$ cat src/rtl/param_alu_slave_pkg.sv
// Shared types and constants for the SPI-slave ALU: opcodes, flag bit positions
// and the slave frame state encoding.
package AluPkg;

    localparam int OPCODE_WIDTH = 4;
    localparam int FLAG_COUNT   = 5;

    localparam int FLAG_Z   = 0;
    localparam int FLAG_N   = 1;
    localparam int FLAG_C   = 2;
    localparam int FLAG_V   = 3;
    localparam int FLAG_ILL = 4;

    typedef enum logic [OPCODE_WIDTH-1:0] {
        OP_ADD  = 4'd0,
        OP_SUB  = 4'd1,
        OP_AND  = 4'd2,
        OP_OR   = 4'd3,
        OP_XOR  = 4'd4,
        OP_NOT  = 4'd5,
        OP_SHL  = 4'd6,
        OP_SHR  = 4'd7,
        OP_SRA  = 4'd8,
        OP_SLT  = 4'd9,
        OP_SLTU = 4'd10
    } AluOp;

    typedef enum logic [2:0] {
        ST_RECEIVE,
        ST_RECEIVING,
        ST_OPERATE,
        ST_SEND,
        ST_SENDING
    } slave_state_e;

endpackage

$ cat src/rtl/param_alu_slave_spi_if.sv
// SPI bus bundle. miso is a tri-state line: the slave supplies the value and
// its enable, and the wire resolves to Z whenever the slave is not selected.
interface Spi #(
    parameter int NssWidth = 1
);
    logic [NssWidth-1:0] nss;
    logic                mosi;
    logic                miso_d;
    logic                miso_oe;
    wire                 miso;

    assign miso = miso_oe ? miso_d : 1'bz;

    modport SlaveSpi (
        input  nss,
        input  mosi,
        output miso_d,
        output miso_oe
    );

    modport MasterSpi (
        output nss,
        output mosi,
        input  miso
    );
endinterface

$ cat src/rtl/param_alu_slave_alu_core.sv
// Combinational ALU: 11 operations plus {ILL, V, C, N, Z} status flags.
module alu_core
    import AluPkg::*;
#(
    parameter int DataWidth = 8
) (
    input  logic [OPCODE_WIDTH-1:0] op_code_i,
    input  logic [DataWidth-1:0]    op_1_i,
    input  logic [DataWidth-1:0]    op_2_i,
    output logic [DataWidth-1:0]    result_o,
    output logic [FLAG_COUNT-1:0]   flags_o
);
    localparam int ShiftWidth = $clog2(DataWidth);
    localparam int Msb        = DataWidth - 1;

    logic [DataWidth:0]    sum;
    logic [DataWidth:0]    diff;
    logic [ShiftWidth-1:0] shamt;
    logic [DataWidth-1:0]  result;
    logic                  carry;
    logic                  overflow;
    logic                  illegal;

    // The extra MSB of diff is the unsigned borrow.
    assign sum   = {1'b0, op_1_i} + {1'b0, op_2_i};
    assign diff  = {1'b0, op_1_i} - {1'b0, op_2_i};
    assign shamt = op_2_i[ShiftWidth-1:0];

    always_comb begin
        result   = '0;
        carry    = 1'b0;
        overflow = 1'b0;
        illegal  = 1'b0;
        case (AluOp'(op_code_i))
            OP_ADD: begin
                result   = sum[DataWidth-1:0];
                carry    = sum[DataWidth];
                overflow = (op_1_i[Msb] == op_2_i[Msb]) && (sum[Msb] != op_1_i[Msb]);
            end
            OP_SUB: begin
                result   = diff[DataWidth-1:0];
                carry    = diff[DataWidth];
                overflow = (op_1_i[Msb] != op_2_i[Msb]) && (diff[Msb] != op_1_i[Msb]);
            end
            OP_AND:  result = op_1_i & op_2_i;
            OP_OR:   result = op_1_i | op_2_i;
            OP_XOR:  result = op_1_i ^ op_2_i;
            OP_NOT:  result = ~op_1_i;
            OP_SHL:  result = op_1_i << shamt;
            OP_SHR:  result = op_1_i >> shamt;
            OP_SRA:  result = $signed(op_1_i) >>> shamt;
            OP_SLT:  result = {{(DataWidth-1){1'b0}}, ($signed(op_1_i) < $signed(op_2_i))};
            OP_SLTU: result = {{(DataWidth-1){1'b0}}, (op_1_i < op_2_i)};
            default: illegal = 1'b1;
        endcase
    end

    always_comb begin
        flags_o           = '0;
        flags_o[FLAG_Z]   = (result == '0);
        flags_o[FLAG_N]   = result[Msb];
        flags_o[FLAG_C]   = carry;
        flags_o[FLAG_V]   = overflow;
        flags_o[FLAG_ILL] = illegal;
    end

    assign result_o = result;

endmodule

$ cat src/rtl/param_alu_slave.sv
// SPI-slave ALU: shifts in {op_2, op_1, op_code} LSB-first, computes, and shifts
// {flags, result} back out LSB-first; deselection mid-frame aborts the frame.
module param_alu_slave
    import AluPkg::*;
#(
    parameter int DataWidth   = 8,
    parameter int NssPosition = 0
) (
    input  logic   i_clock,
    input  logic   i_reset,
    Spi.SlaveSpi   spi,
    output logic   o_busy,
    output logic   o_frame_err
);
    localparam int InBits  = 2 * DataWidth + OPCODE_WIDTH;
    localparam int OutBits = DataWidth + FLAG_COUNT;
    localparam int CntW    = $clog2(InBits);

    localparam logic [CntW-1:0] LastIn  = CntW'(InBits - 1);
    localparam logic [CntW-1:0] LastOut = CntW'(OutBits - 1);

    slave_state_e         state_q, state_d;
    logic [CntW-1:0]      cnt_in_q, cnt_in_d;
    logic [CntW-1:0]      cnt_out_q, cnt_out_d;
    logic [InBits-1:0]    packet_in_q, packet_in_d;
    logic [OutBits-1:0]   packet_out_q, packet_out_d;
    logic                 frame_err_q, frame_err_d;

    logic                  active;
    logic [DataWidth-1:0]  core_result;
    logic [FLAG_COUNT-1:0] core_flags;

    assign active = !spi.nss[NssPosition];

    alu_core #(.DataWidth(DataWidth)) u_alu_core (
        .op_code_i (packet_in_q[OPCODE_WIDTH-1:0]),
        .op_1_i    (packet_in_q[OPCODE_WIDTH +: DataWidth]),
        .op_2_i    (packet_in_q[OPCODE_WIDTH+DataWidth +: DataWidth]),
        .result_o  (core_result),
        .flags_o   (core_flags)
    );

    // Both packets are shift registers: request bits enter at the MSB so the
    // first bit received ends in bit 0, and response bits leave from bit 0.
    always_comb begin
        state_d      = state_q;
        cnt_in_d     = cnt_in_q;
        cnt_out_d    = cnt_out_q;
        packet_in_d  = packet_in_q;
        packet_out_d = packet_out_q;
        frame_err_d  = 1'b0;
        case (state_q)
            ST_RECEIVE: begin
                if (active && spi.mosi) state_d = ST_RECEIVING;
            end
            ST_RECEIVING: begin
                if (!active) begin
                    state_d     = ST_RECEIVE;
                    cnt_in_d    = '0;
                    cnt_out_d   = '0;
                    packet_in_d = '0;
                    frame_err_d = 1'b1;
                end else begin
                    packet_in_d = {spi.mosi, packet_in_q[InBits-1:1]};
                    if (cnt_in_q == LastIn) begin
                        state_d  = ST_OPERATE;
                        cnt_in_d = '0;
                    end else begin
                        cnt_in_d = cnt_in_q + 1'b1;
                    end
                end
            end
            ST_OPERATE: begin
                packet_out_d = {core_flags, core_result};
                state_d      = ST_SEND;
            end
            ST_SEND: begin
                if (active && !spi.mosi) state_d = ST_SENDING;
            end
            ST_SENDING: begin
                if (!active) begin
                    state_d      = ST_RECEIVE;
                    cnt_in_d     = '0;
                    cnt_out_d    = '0;
                    packet_in_d  = '0;
                    packet_out_d = '0;
                    frame_err_d  = 1'b1;
                end else begin
                    packet_out_d = {1'b0, packet_out_q[OutBits-1:1]};
                    if (cnt_out_q == LastOut) begin
                        state_d   = ST_RECEIVE;
                        cnt_out_d = '0;
                    end else begin
                        cnt_out_d = cnt_out_q + 1'b1;
                    end
                end
            end
            default: state_d = ST_RECEIVE;
        endcase
    end

    always_ff @(posedge i_clock or negedge i_reset) begin
        if (!i_reset) begin
            state_q      <= ST_RECEIVE;
            cnt_in_q     <= '0;
            cnt_out_q    <= '0;
            packet_in_q  <= '0;
            packet_out_q <= '0;
            frame_err_q  <= 1'b0;
        end else begin
            state_q      <= state_d;
            cnt_in_q     <= cnt_in_d;
            cnt_out_q    <= cnt_out_d;
            packet_in_q  <= packet_in_d;
            packet_out_q <= packet_out_d;
            frame_err_q  <= frame_err_d;
        end
    end

    always_comb begin
        spi.miso_d = 1'b0;
        case (state_q)
            ST_SEND:    spi.miso_d = 1'b1;
            ST_SENDING: spi.miso_d = packet_out_q[0];
            default:    spi.miso_d = 1'b0;
        endcase
    end

    assign spi.miso_oe  = active;
    assign o_busy       = (state_q != ST_RECEIVE);
    assign o_frame_err  = frame_err_q;

endmodule

$ cat src/flat_wrapper.sv
// flat-port wrapper written by rule: the top's interface ports become plain ports
module param_alu_slave_flat import AluPkg::*;
#(
    parameter int DataWidth   = 8,
    parameter int NssPosition = 0
)
  (i_clock, i_reset, o_busy, o_frame_err, spi_nss, spi_mosi, spi_miso_d, spi_miso_oe);
  Spi #(.NssWidth(2)) spi_i ();
  input  logic i_clock;
  input  logic i_reset;
  output logic o_busy;
  output logic o_frame_err;
  input wire logic [$bits(spi_i.nss)-1:0] spi_nss;
  input wire logic [$bits(spi_i.mosi)-1:0] spi_mosi;
  output wire logic [$bits(spi_i.miso_d)-1:0] spi_miso_d;
  output wire logic [$bits(spi_i.miso_oe)-1:0] spi_miso_oe;
  assign spi_i.nss = spi_nss;
  assign spi_i.mosi = spi_mosi;
  assign spi_miso_d = spi_i.miso_d;
  assign spi_miso_oe = spi_i.miso_oe;
  param_alu_slave #(.DataWidth(DataWidth), .NssPosition(NssPosition)) u_core (.i_clock(i_clock), .i_reset(i_reset), .spi(spi_i), .o_busy(o_busy), .o_frame_err(o_frame_err));
endmodule
$ cat config.mk
export PLATFORM = asap7
export DESIGN_NAME = param_alu_slave_flat
export DESIGN_NICKNAME = d
export VERILOG_FILES = /design/src/rtl/param_alu_slave_pkg.sv /design/src/rtl/param_alu_slave_spi_if.sv /design/src/rtl/param_alu_slave_alu_core.sv /design/src/rtl/param_alu_slave.sv /design/src/flat_wrapper.sv
export SDC_FILE = /design/constraint.sdc
export NUM_CORES = 1
export LEC_CHECK = 0
export BUFFER_PORTS_ARGS = -buffer_cell BUFx2_ASAP7_75t_R
export CAP_MARGIN = 5
export CORE_ASPECT_RATIO = 2
export CORE_MARGIN = 2
export CORE_UTILIZATION = 45
export CORNER = BC
export CTS_CLUSTER_DIAMETER = 8
export DETAILED_ROUTE_END_ITERATION = 16
export SLEW_MARGIN = 20
export SYNTH_ARGS = -nofsm -noshare
export SYNTH_HDL_FRONTEND = slang
export SYNTH_SLANG_ARGS = --single-unit
export TNS_END_PERCENT = 20
$ cat constraint.sdc
# times in ps, capacitances in fF
create_clock -name i_clock -period 371 [get_ports i_clock]
set_input_delay 74.2 -clock i_clock [delete_from_list [all_inputs] [get_ports i_clock]]
set_output_delay 74.2 -clock i_clock [all_outputs]
set_load 10 [all_outputs]
==> out/summary.txt, run 1 <==
CP endpoint kind - flip-flop
Yosys reg bits - 47
Antenna cell count - 0
Hold buffers post-CTS - 0
TritonRoute pass-1 iters - 4
Library cells used by synthesis - 45
DR vias - 5372
First-pass GRT wire length - 2.51 mm
Slew Limit Fails - 0
H-tree depth - 2
Skew-Pair Late Insertion Delay - 45 ps
Post-route setup TNS - 0 ps
Post-CTS setup buffers - 0
Core Area - 146 um2
Post-synthesis cell area - 67.4 um2
DR WL/cell - 2.43 um
Reg2reg end - u_core.packet_out_q[7]
Total Nets Final - 572
Final Hold Slack - 38.9 ps
Vert. Die Dim - 21.3 um
Peak Freq - 2840 MHz
Critical Path Fanout Max - 10
Post-Route Skew - 2.94 ps
Longest Clk Path Bufs - 2
Num CTS Buffers - 5
Synth top area share - 26.4%
Crit path arrival time - 394 ps
Starting density of the core - 46.1%
DIE AREA - 270 um2
Req. time, crit path - 413 ps
Cell count after synthesis - 526
R2R Path Start - u_core.packet_in_q[6]
Top cell type by total area after synthesis - DFFASRHQNx1
Final setup margin - 18.8 ps
R2R Setup Slk - 19 ps
Width of the die - 12.7 um
Crit path kind - reg -> reg
Cell Rows - 63
Setup crit start - u_core.packet_in_q[6]
Dpl ws - 23.3 ps
Maxcap violations - 0
DP HPWL - 1.31 mm
CTS tree - done
Avg Inst Size Synth - 0.128 um2
CTS sink count - 47
Clock-pin slew on the worst setup and hold paths - 20 ps
IO Pins - 9
Type of the tightest min-delay check - reg -> reg
R2R cell count - 12
Startpoint type of the worst setup path - flip-flop
Top_reg_cell synth - DFFASRHQNx1
DRT Wirelength - 1.68 mm
Worst Tran Pin Value - 164 ps
LEAKAGE - 42.5 nW
Slew HR - 48.7%
# DRC - 0
RSZ-0062 raised after global routing - no
Largest net degree at the start of global routing - 48
Vias/cell - 7.79
Finished Layout Cells - 690
Hold Fails Final Rpt - 0
Most common library cells after synthesis - 47 x DFFASRHQNx1, 40 x AO21x1, 38 x NAND2x1, 33 x INVx1, 31 x OA211x2
Sequential-to-total area share from yosys stat - 26.4%
Number of global-route vias before repair - 4763
Final period utilization - 94.9%
Post-CTS sizing - 0
Power Density - 13100 mW/mm2
Gr ovfl total - 0
Final ANT Viol Nets - 0
Worst setup endpoint - u_core.packet_out_q[7]
Tot GR Track Use - 7.27%
Port buffer count - 7
Area delta synth->final - 7.06%
Worst vdd ir - 4.42 mV
Status - complete, no violations
Yosys Warn Count - 1
Area contributors post-synth - DFFASRHQNx1 26%, OAI22x1 5.6%, OA211x2 5.4%
Most frequent cell after synthesis - DFFASRHQNx1
Setup violations, final - 0
Root Driver - BUFx4
FFs w/ async S/R, synth - 100%
Proportion of layout cells with a drive suffix above 1 - 30.3%
Routability cong. - 0.564
Initial DRC count - 111
Final min period - 352 ps
Total Power - 0.943 mW
Dpl cells - 683
[power breakdown]
group	internal, mW	leakage [nW]	total [mW]	switching, mW
Clock	0.0374	0.473	0.0998	0.0624
Sequential	0.220	5.00	0.284	0.0644
Combinational	0.243	37.0	0.559	0.315
[layout make-up]
type	count	area, um2
clock buffer	6	0.583
clock inverter	1	0.0729
fill	843	73.9
inverter	38	1.75
multi-input combinational	387	43.0
sequential	47	17.8
tap	126	3.67
tie	47	2.06
timing repair buffer	38	3.22
[cell families (layout without fill, tap and decap cells)]
logic type,Yosys count,in the layout,share of synthesized area [%]
flip-flops,47,47,26.4
other,1,47,0.0649
AO/OA/AOI/OAI,192,192,34.8
adder cells (fa/ha/maj),10,10,2.27
XOR/XNOR,14,14,3.35
buffers and inverters,91,83,9.74
AND/OR/NAND/NOR,171,171,23.4
[critical path, stage by stage, from the launching register on]
cell	delay, ps
DFFASRHQNx1	67
INVx1	20
NAND2x1	12
AO222x2	34
AO222x2	30
AND3x1	20
FAx1	33
AND2x2	22
OR5x1	30
OR3x1	21
OR3x1	26
AND2x2	18
OA21x2	17
[through the flow]
| step | instance area (um2) | utilization [%] |
|---|---|---|
| after global placement | 71.5 | 48.9 |
| after detailed placement | 71.5 | 48.9 |
| after global routing | 72.1 | 49.4 |
| after floorplan | 69.4 | - |
| after CTS | 72.1 | 49.4 |
| final | 72.1 | 49.4 |
[cell usage in the layout (no fill, tap or decap), drive strengths merged, types with 5 or more instances in the layout]
master	n
AO21	40
INV	39
AOI21	14
AND3	16
AOI221	5
XNOR2	9
OA211	31
NOR2	18
OR4	13
OAI22	26
MAJ	7
OA22	5
DFFASRHQN	47
AND4	13
TIEHI	47
OR2	15
OR3	29
OAI21	20
AO22	8
OA21	20
AND5	7
NAND2	38
BUF	44
AND2	19
XOR2	5
AO221	7
[state kept, by name, indices dropped and copies added, names as in the netlist]
name and flops:
u_core.state_q 3, u_core.cnt_in_q 5, u_core.o_frame_err 1, u_core.packet_out_q 13, u_core.packet_in_q 20, u_core.cnt_out_q 5
[routing by layer]
metal	up-vias	wire, um	global-route usage [%]	part of all wire, %
M6	0	0	0	0
M4	48	90	1.17	5.4
M7	-	0	0	0
M2	3072	466	11.4	28
M5	0	73	2.73	4.3
M1	1956	-	-	-
M3	296	1050	19.1	62
[how the worst min path moves through the flow]
| stage | from | end | slack (ps) | cells past startpoint |
|---|---|---|---|---|
| 2_1_floorplan | u_core.packet_out_q[12] | u_core.packet_out_q[12] | 37 | 1 |
| 3_3_place_gp | u_core.packet_out_q[12] | u_core.packet_out_q[12] | 38 | 1 |
| 3_5_place_dp | u_core.packet_out_q[12] | u_core.packet_out_q[12] | 39 | 1 |
| 4_1_cts | u_core.packet_out_q[12] | u_core.packet_out_q[12] | 39 | 1 |
| 5_1_grt | u_core.packet_out_q[12] | u_core.packet_out_q[12] | 41 | 1 |
| 6_report | u_core.packet_out_q[12] | u_core.packet_out_q[12] | 39 | 1 |
Power figures use the tool's default switching activity.
==> inputs of run 2 (changes only) <==
--- a/config.mk
+++ b/config.mk
@@ -5,7 +5,6 @@
 export SDC_FILE = /design/constraint.sdc
 export NUM_CORES = 1
 export LEC_CHECK = 0
-export BUFFER_PORTS_ARGS = -buffer_cell BUFx2_ASAP7_75t_R
 export CAP_MARGIN = 5
 export CORE_ASPECT_RATIO = 2
 export CORE_MARGIN = 2
@@ -13,6 +12,7 @@
 export CORNER = BC
 export CTS_CLUSTER_DIAMETER = 8
 export DETAILED_ROUTE_END_ITERATION = 16
+export DONT_BUFFER_PORTS = 1
 export SLEW_MARGIN = 20
 export SYNTH_ARGS = -nofsm -noshare
 export SYNTH_HDL_FRONTEND = slang
==> constraint.sdc (replaced) <==
# times in ps, capacitances in fF
create_clock -name i_clock -period 425 [get_ports i_clock]
set_input_delay 85 -clock i_clock [delete_from_list [all_inputs] [get_ports i_clock]]
set_output_delay 85 -clock i_clock [all_outputs]
set_load 10 [all_outputs]
==> run 2 against run 1 <==
  * Clock skew shrank 0.056 ps
  * Critical path depth up 1
  * Sequential cell count unchanged
  * Die area unchanged
  * Final cell count decreased by 2.8%
  * Global-route usage up 0.14 points
  * Critical endpoint unchanged
  * Highest routed layer unchanged
==> out/summary.txt, run 2 (same netlist as run 1, synthesis figures left out) <==
Slowest CP cell - DFFASRHQNx1 (unchanged)
Cell Rows - 63 (unchanged)
Final setup margin - 67.1 ps (was 18.8 ps)
Total Nets Final - 552 (was 572)
DR vias - 5270 (was 5372)
Area delta synth->final - 5.04% (was 7.06%)
DP HPWL - 1.29 mm (was 1.31 mm)
Worst Tran Pin Value - 129 ps (was 164 ps)
Post-route setup TNS - 0 ps (unchanged)
DIE AREA - 270 um2 (unchanged)
Longest Clk Path Bufs - 2 (unchanged)
Hold buffers post-CTS - 0 (unchanged)
LEAKAGE - 40.7 nW (was 42.5 nW)
Crit path kind - reg -> reg (unchanged)
Design Area, Final - 70.8 um2 (was 72.1 um2)
Status - complete, no violations (unchanged)
TritonRoute pass-1 iters - 4 (unchanged)
Crit path arrival time - 400 ps (was 394 ps)
CP Cell Sequence - INVx1 -> BUFx3 -> OA21x2 -> AO222x2 -> AO222x2 -> AND3x1 -> FAx1 -> AND2x2 -> OR5x1 -> OR3x1 -> OR3x1 -> AND2x2 -> OA21x2 (was INVx1 -> NAND2x1 -> AO222x2 -> AO222x2 -> AND3x1 -> FAx1 -> AND2x2 -> OR5x1 -> OR3x1 -> OR3x1 -> AND2x2 -> OA21x2)
Post-CTS setup buffers - 0 (unchanged)
Hold Fails Final Rpt - 0 (unchanged)
Vert. Die Dim - 21.3 um (unchanged)
Dpl ws - 72.5 ps (was 23.3 ps)
Top flop regs - u_core.packet_in_q: 20 flops, u_core.packet_out_q: 13 flops (unchanged)
Peak Freq - 2790 MHz (was 2840 MHz)
CTS sink count - 47 (unchanged)
Starting density of the core - 46.1% (unchanged)
Post-CTS sizing - 0 (unchanged)
Type of the tightest min-delay check - in -> async (was reg -> reg)
Placed instance area - 69.8 um2 (was 71.5 um2)
Clock-pin slew on the worst setup and hold paths - 20 ps (about the same)
Req. time, crit path - 467 ps (was 413 ps)
Top reg by flops - u_core.packet_in_q (unchanged)
Routability cong. - 0.580 (was 0.564)
Final ANT Viol Nets - 0 (unchanged)
Tot GR Track Use - 7.41% (was 7.27%)
Core Area - 146 um2 (unchanged)
Width of the die - 12.7 um (unchanged)
# DRC - 0 (unchanged)
Commonest cells after routing, fill and taps aside - 47 x DFFASRHQNx1, 47 x TIEHIx1, 40 x AO21x1 (unchanged)
Worst vdd ir - 3.93 mV (was 4.42 mV)
Initial DRC count - 135 (was 111)
Final min period - 358 ps (was 352 ps)
Slowest Stage Delay on Critical Path - 45 ps (was 67 ps)
H-tree depth - 2 (unchanged)
Setup crit start - u_core.packet_in_q[14] (was u_core.packet_in_q[6])
First-pass GRT wire length - 2.59 mm (was 2.51 mm)
RSZ-0062 raised after global routing - no (unchanged)
CP endpoint kind - flip-flop (unchanged)
Skew-Pair Late Insertion Delay - 45 ps (about the same)
Vias/cell - 7.85 (was 7.79)
Setup violations, final - 0 (unchanged)
Largest register FFs - 20 (unchanged)
Slew Limit Fails - 0 (unchanged)
Slew HR - 59.6% (was 48.7%)
CTS tree - done (unchanged)
Power Density - 11600 mW/mm2 (was 13100 mW/mm2)
DRT Wirelength - 1.66 mm (was 1.68 mm)
Num CTS Buffers - 5 (unchanged)
R2R Path Start - u_core.packet_in_q[14] (was u_core.packet_in_q[6])
Proportion of layout cells with a drive suffix above 1 - 27.9% (was 30.3%)
Largest net degree at the start of global routing - 48 (unchanged)
Startpoint type of the worst setup path - flip-flop (unchanged)
Antenna cell count - 0 (unchanged)
Final period utilization - 84.2% (was 94.9%)
Gr ovfl total - 0 (unchanged)
DR WL/cell - 2.47 um (was 2.43 um)
Root Driver - BUFx4 (unchanged)
Critical Path Fanout Max - 13 (was 10)
Post-Route Skew - 2.89 ps (was 2.94 ps)
IO Pins - 9 (unchanged)
Port buffer count - 0 (was 7)
Number of global-route vias before repair - 4899 (was 4763)
Maxcap violations - 0 (unchanged)
R2R Setup Slk - 67 ps (was 19 ps)
-- run 2: cell count changes in the layout (fill, tap and decap cells not counted), sizes merged --
cell	change
BUF	-19
-- run 2: report_power, final --
group          internal, mW  total, mW  switching [mW]
Combinational         0.201      0.452           0.251
Sequential            0.192      0.264          0.0728
Clock                0.0509      0.108          0.0567
-- run 2: critical path, delay by kind of cell (launching register included) --
family / cells / cell delay [ps]
compound gates: 4 / 99
fa+ha+maj: 1 / 32
buf+inv: 2 / 40
flops: 1 / 45
simple gates: 6 / 137
-- run 2: cell type report --
class / instances / area (um2)
tap: 126 / 3.67
clock inverter: 1 / 0.0875
multi-input combinational: 387 / 43.0
tie: 47 / 2.06
sequential: 47 / 17.8
inverter: 38 / 1.75
fill: 818 / 75.3
clock buffer: 7 / 0.860
timing repair buffer: 18 / 1.57
-- run 2: through the flow --
stage / utilization [%] / hold slack [ps] / instances / power (mW)
after floorplan: - / 36.6 / 572 / 0.697
after global placement: 47.8 / 38.3 / 663 / 0.713
after detailed placement: 47.8 / 39.0 / 663 / 0.718
after CTS: 48.5 / 18.2 / 671 / 0.826
after global routing: 48.5 / 16.4 / 671 / 0.855
final: 48.5 / 19.9 / 671 / 0.824
-- run 2: worst paths after layout --
kind | to | cells after the start
setup reg to reg | u_core.packet_out_q[7] | 13
hold reg to reg | u_core.packet_out_q[12] | 1
hold / removal | u_core.cnt_in_q[2] | 0
setup / recovery | u_core.packet_out_q[7] | 13
max in group asynchronous | u_core.packet_out_q[1] | 0
min in group i_clock | u_core.packet_in_q[19] | 2
-- run 2: layer usage --
metal / wire length [um] / up-vias / track usage, %
M2: 473 / 3052 / 12.2
M4: 81 / 45 / 1.15
M3: 1020 / 256 / 18.8
M1: - / 1917 / -
M7: 0 / - / 0
M5: 80 / 0 / 3.11
M6: 0 / 0 / 0
==> inputs of run 3 (changes only) <==
--- a/config.mk
+++ b/config.mk
@@ -5,6 +5,7 @@
 export SDC_FILE = /design/constraint.sdc
 export NUM_CORES = 1
 export LEC_CHECK = 0
+export ABC_AREA = 1
 export CAP_MARGIN = 5
 export CORE_ASPECT_RATIO = 2
 export CORE_MARGIN = 2
==> constraint.sdc (replaced) <==
# times in ps, capacitances in fF
create_clock -name i_clock -period 370 [get_ports i_clock]
set_input_delay 74 -clock i_clock [delete_from_list [all_inputs] [get_ports i_clock]]
set_output_delay 74 -clock i_clock [all_outputs]
set_load 10 [all_outputs]
==> run 3 against run 2 <==
  * Via count down 5.9%
  * First-iteration DRC count fell by 36%
  * Highest routed layer unchanged
  * Non-clock buffer count decreased by 5
==> out/summary.txt, run 3 <==
Largest register FFs - 20 (unchanged)
Worst Tran Pin Value - 86.0 ps (was 129 ps)
Clock-pin slew on the worst setup and hold paths - 19 ps (was 20 ps)
Final period utilization - 89.8% (was 84.2%)
Routability cong. - 0.618 (was 0.580)
Skew-Pair Late Insertion Delay - 44 ps (was 45 ps)
Slew Limit Fails - 0 (unchanged)
Startpoint type of the worst setup path - flip-flop (unchanged)
Num CTS Buffers - 5 (unchanged)
Most common library cells after synthesis - 90 x NAND2x1, 68 x NOR2x1, 49 x INVx1, 47 x DFFASRHQNx1, 36 x OAI21x1 (was 47 x DFFASRHQNx1, 40 x AO21x1, 38 x NAND2x1, 33 x INVx1, 31 x OA211x2)
RSZ-0062 raised after global routing - no (unchanged)
Starting density of the core - 46.0% (was 46.1%)
DRT Wirelength - 1.61 mm (was 1.66 mm)
Proportion of layout cells with a drive suffix above 1 - 21.0% (was 27.9%)
Top cell type by total area after synthesis - DFFASRHQNx1 (unchanged)
Slew HR - 73.1% (was 59.6%)
Yosys reg bits - 47 (unchanged)
Vias/cell - 6.81 (was 7.85)
CP endpoint kind - flip-flop (unchanged)
Library cells used by synthesis - 40 (was 45)
Total Nets Final - 609 (was 552)
Post-Route Skew - 3.25 ps (was 2.89 ps)
Width of the die - 12.8 um (was 12.7 um)
Peak Freq - 3010 MHz (was 2790 MHz)
Gr ovfl total - 0 (unchanged)
Area contributors post-synth - DFFASRHQNx1 26%, NAND2x1 11%, NOR2x1 8.6% (was DFFASRHQNx1 26%, OAI22x1 5.6%, OA211x2 5.4%)
Req. time, crit path - 400 ps (was 467 ps)
First-pass GRT wire length - 2.45 mm (was 2.59 mm)
M4 wire length - 86 um (was 81 um)
Antenna cell count - 0 (unchanged)
Crit path kind - reg -> reg (unchanged)
Hold Fails Final Rpt - 0 (unchanged)
TritonRoute pass-1 iters - 3 (was 4)
Most frequent cell after synthesis - NAND2x1 (was DFFASRHQNx1)
H-tree depth - 2 (unchanged)
Setup violations, final - 0 (unchanged)
Hold buffers post-CTS - 0 (unchanged)
Finished Layout Cells - 728 (was 671)
Status - complete, no violations (unchanged)
Critical Path Fanout Max - 6 (was 13)
Commonest cells after routing, fill and taps aside - 90 x NAND2x1, 68 x NOR2x1, 49 x INVx1 (was 47 x DFFASRHQNx1, 47 x TIEHIx1, 40 x AO21x1)
Yosys Warn Count - 1 (unchanged)
DR vias - 4960 (was 5270)
DR WL/cell - 2.21 um (was 2.47 um)
Commonest non-fill, non-tap cell in the layout - NAND2x1
Area delta synth->final - 7.30% (was 5.04%)
Sequential-to-total area share from yosys stat - 25.8% (was 26.4%)
DP HPWL - 1.33 mm (was 1.29 mm)
Vert. Die Dim - 21.5 um (was 21.3 um)
Dpl cells - 722 (was 663)
Root Driver - BUFx4 (unchanged)
Tot GR Track Use - 7.07% (was 7.41%)
# DRC - 0 (unchanged)
Top reg by flops - u_core.packet_in_q (unchanged)
M2 Wirelength - 449 um (was 473 um)
Final ANT Viol Nets - 0 (unchanged)
Initial DRC count - 86 (was 135)
Top_reg_cell synth - DFFASRHQNx1 (unchanged)
CTS tree - done (unchanged)
WL M3 - 1.03 mm (was 1.02 mm)
IO Pins - 9 (unchanged)
Core Area - 150 um2 (was 146 um2)
Post-synthesis cell area - 69.1 um2 (was 67.4 um2)
Post-route setup TNS - 0 ps (unchanged)
Crit path arrival time - 362 ps (was 400 ps)
Final Hold Slack - 11.1 ps (was 19.9 ps)
Post-CTS setup buffers - 0 (unchanged)
Top Layer Used - M5 (unchanged)
Synth top area share - 25.8% (was 26.4%)
LEAKAGE - 42.8 nW (was 40.7 nW)
Largest net degree at the start of global routing - 48 (unchanged)
Final min period - 332 ps (was 358 ps)
Number of global-route vias before repair - 4718 (was 4899)
Cell Rows - 64 (was 63)
DIE AREA - 275 um2 (was 270 um2)
Top flop regs - u_core.packet_in_q: 20 flops, u_core.packet_out_q: 13 flops (unchanged)
FFs w/ async S/R, synth - 100% (unchanged)
Worst vdd ir - 2.40 mV (was 3.93 mV)
Cell count after synthesis - 556 (was 526)
CTS sink count - 47 (unchanged)
Longest Clk Path Bufs - 2 (unchanged)
Type of the tightest min-delay check - in -> async (unchanged)
Post-CTS sizing - 0 (unchanged)
Maxcap violations - 0 (unchanged)
Power Density - 12300 mW/mm2 (was 11600 mW/mm2)
Avg Inst Size Synth - 0.124 um2 (was 0.128 um2)
Port buffer count - 0 (unchanged)
Layout Utilization - 49.4% (was 48.5%)
-- run 3: cell types whose count changed after synthesis, sizes merged, moves of 14 or more --
cell	previous run	this run
INV	38	71
AO21	40	21
NOR2	18	80
OAI21	20	36
AO32	0	26
OR3	29	0
NAND2	38	103
OAI22	26	5
OA211	31	1
BUF	53	21
OR2	15	1
-- run 3: worst paths after layout --
check,end,startpoint,cells past startpoint,slack [ps]
setup reg to reg,u_core.packet_out_q[7],u_core.packet_in_q[8],16,38
hold / removal,u_core.cnt_in_q[1],i_reset,0,11
setup / recovery,u_core.packet_out_q[7],u_core.packet_in_q[8],16,38
max in group asynchronous,u_core.packet_out_q[9],i_reset,0,338
min in group i_clock,u_core.packet_in_q[19],spi_mosi,1,34
hold reg to reg,u_core.packet_out_q[3],u_core.packet_out_q[3],1,40
-- run 3: area by class of cell --
class	instances	area [um2]
Timing Repair Buffer	13	1.14
Inverter	71	3.63
Tie cell	47	2.06
Tap cell	128	3.73
Sequential cell	47	17.8
Clock buffer	6	0.583
Fill cell	858	76.1
Multi-Input combinational cell	416	45.2
-- run 3: cell families after synthesis --
logic type | synth area share [%]
AOI/OAI and AO/OA | 27.4
xor gates and xnor gates | 3.10
adders and majority gates | 1.08
buffers and inverters | 8.76
DFF | 25.8
other | 0.0633
and+or+nand+nor | 33.8
-- run 3: metrics by stage --
stage          instance area [um2]  total power, mW  setup WS, ps
3_3_place_gp                  73.6            0.815          41.8
5_1_grt                       74.2            0.944          28.9
3_5_place_dp                  73.6            0.819          41.8
6_report                      74.2            0.911          37.6
4_1_cts                       74.2            0.915          38.7
2_1_floorplan                 71.1            0.774          62.6
-- run 3: power by group --
part / internal [mW] / total (mW) / switching (mW)
Clock: 0.0362 / 0.0942 / 0.0581
Combinational: 0.213 / 0.549 / 0.336
Sequential: 0.221 / 0.267 / 0.0460
-- run 3: worst max-delay path, stage by stage, from the launching register on --
cell         delay [ps]
DFFASRHQNx1          58
XOR2x2               38
INVx2                17
NAND2x1              13
OAI21x1              12
NAND2x1              12
OAI21x1              12
INVx1                15
FAx1                 34
NAND2x1              10
NAND2x1              12
NOR2x1                9
NAND2x1              10
NOR3x1               19
NAND2x2              17
NAND2x1              12
AOI22x1              14
-- run 3: per-layer routing --
layer  vias up  track usage (%)
M4          19             1.16
M7           -                0
M6           0                0
M2        2829             11.0
M1        1885                -
M3         227             19.2
M5           0             1.84
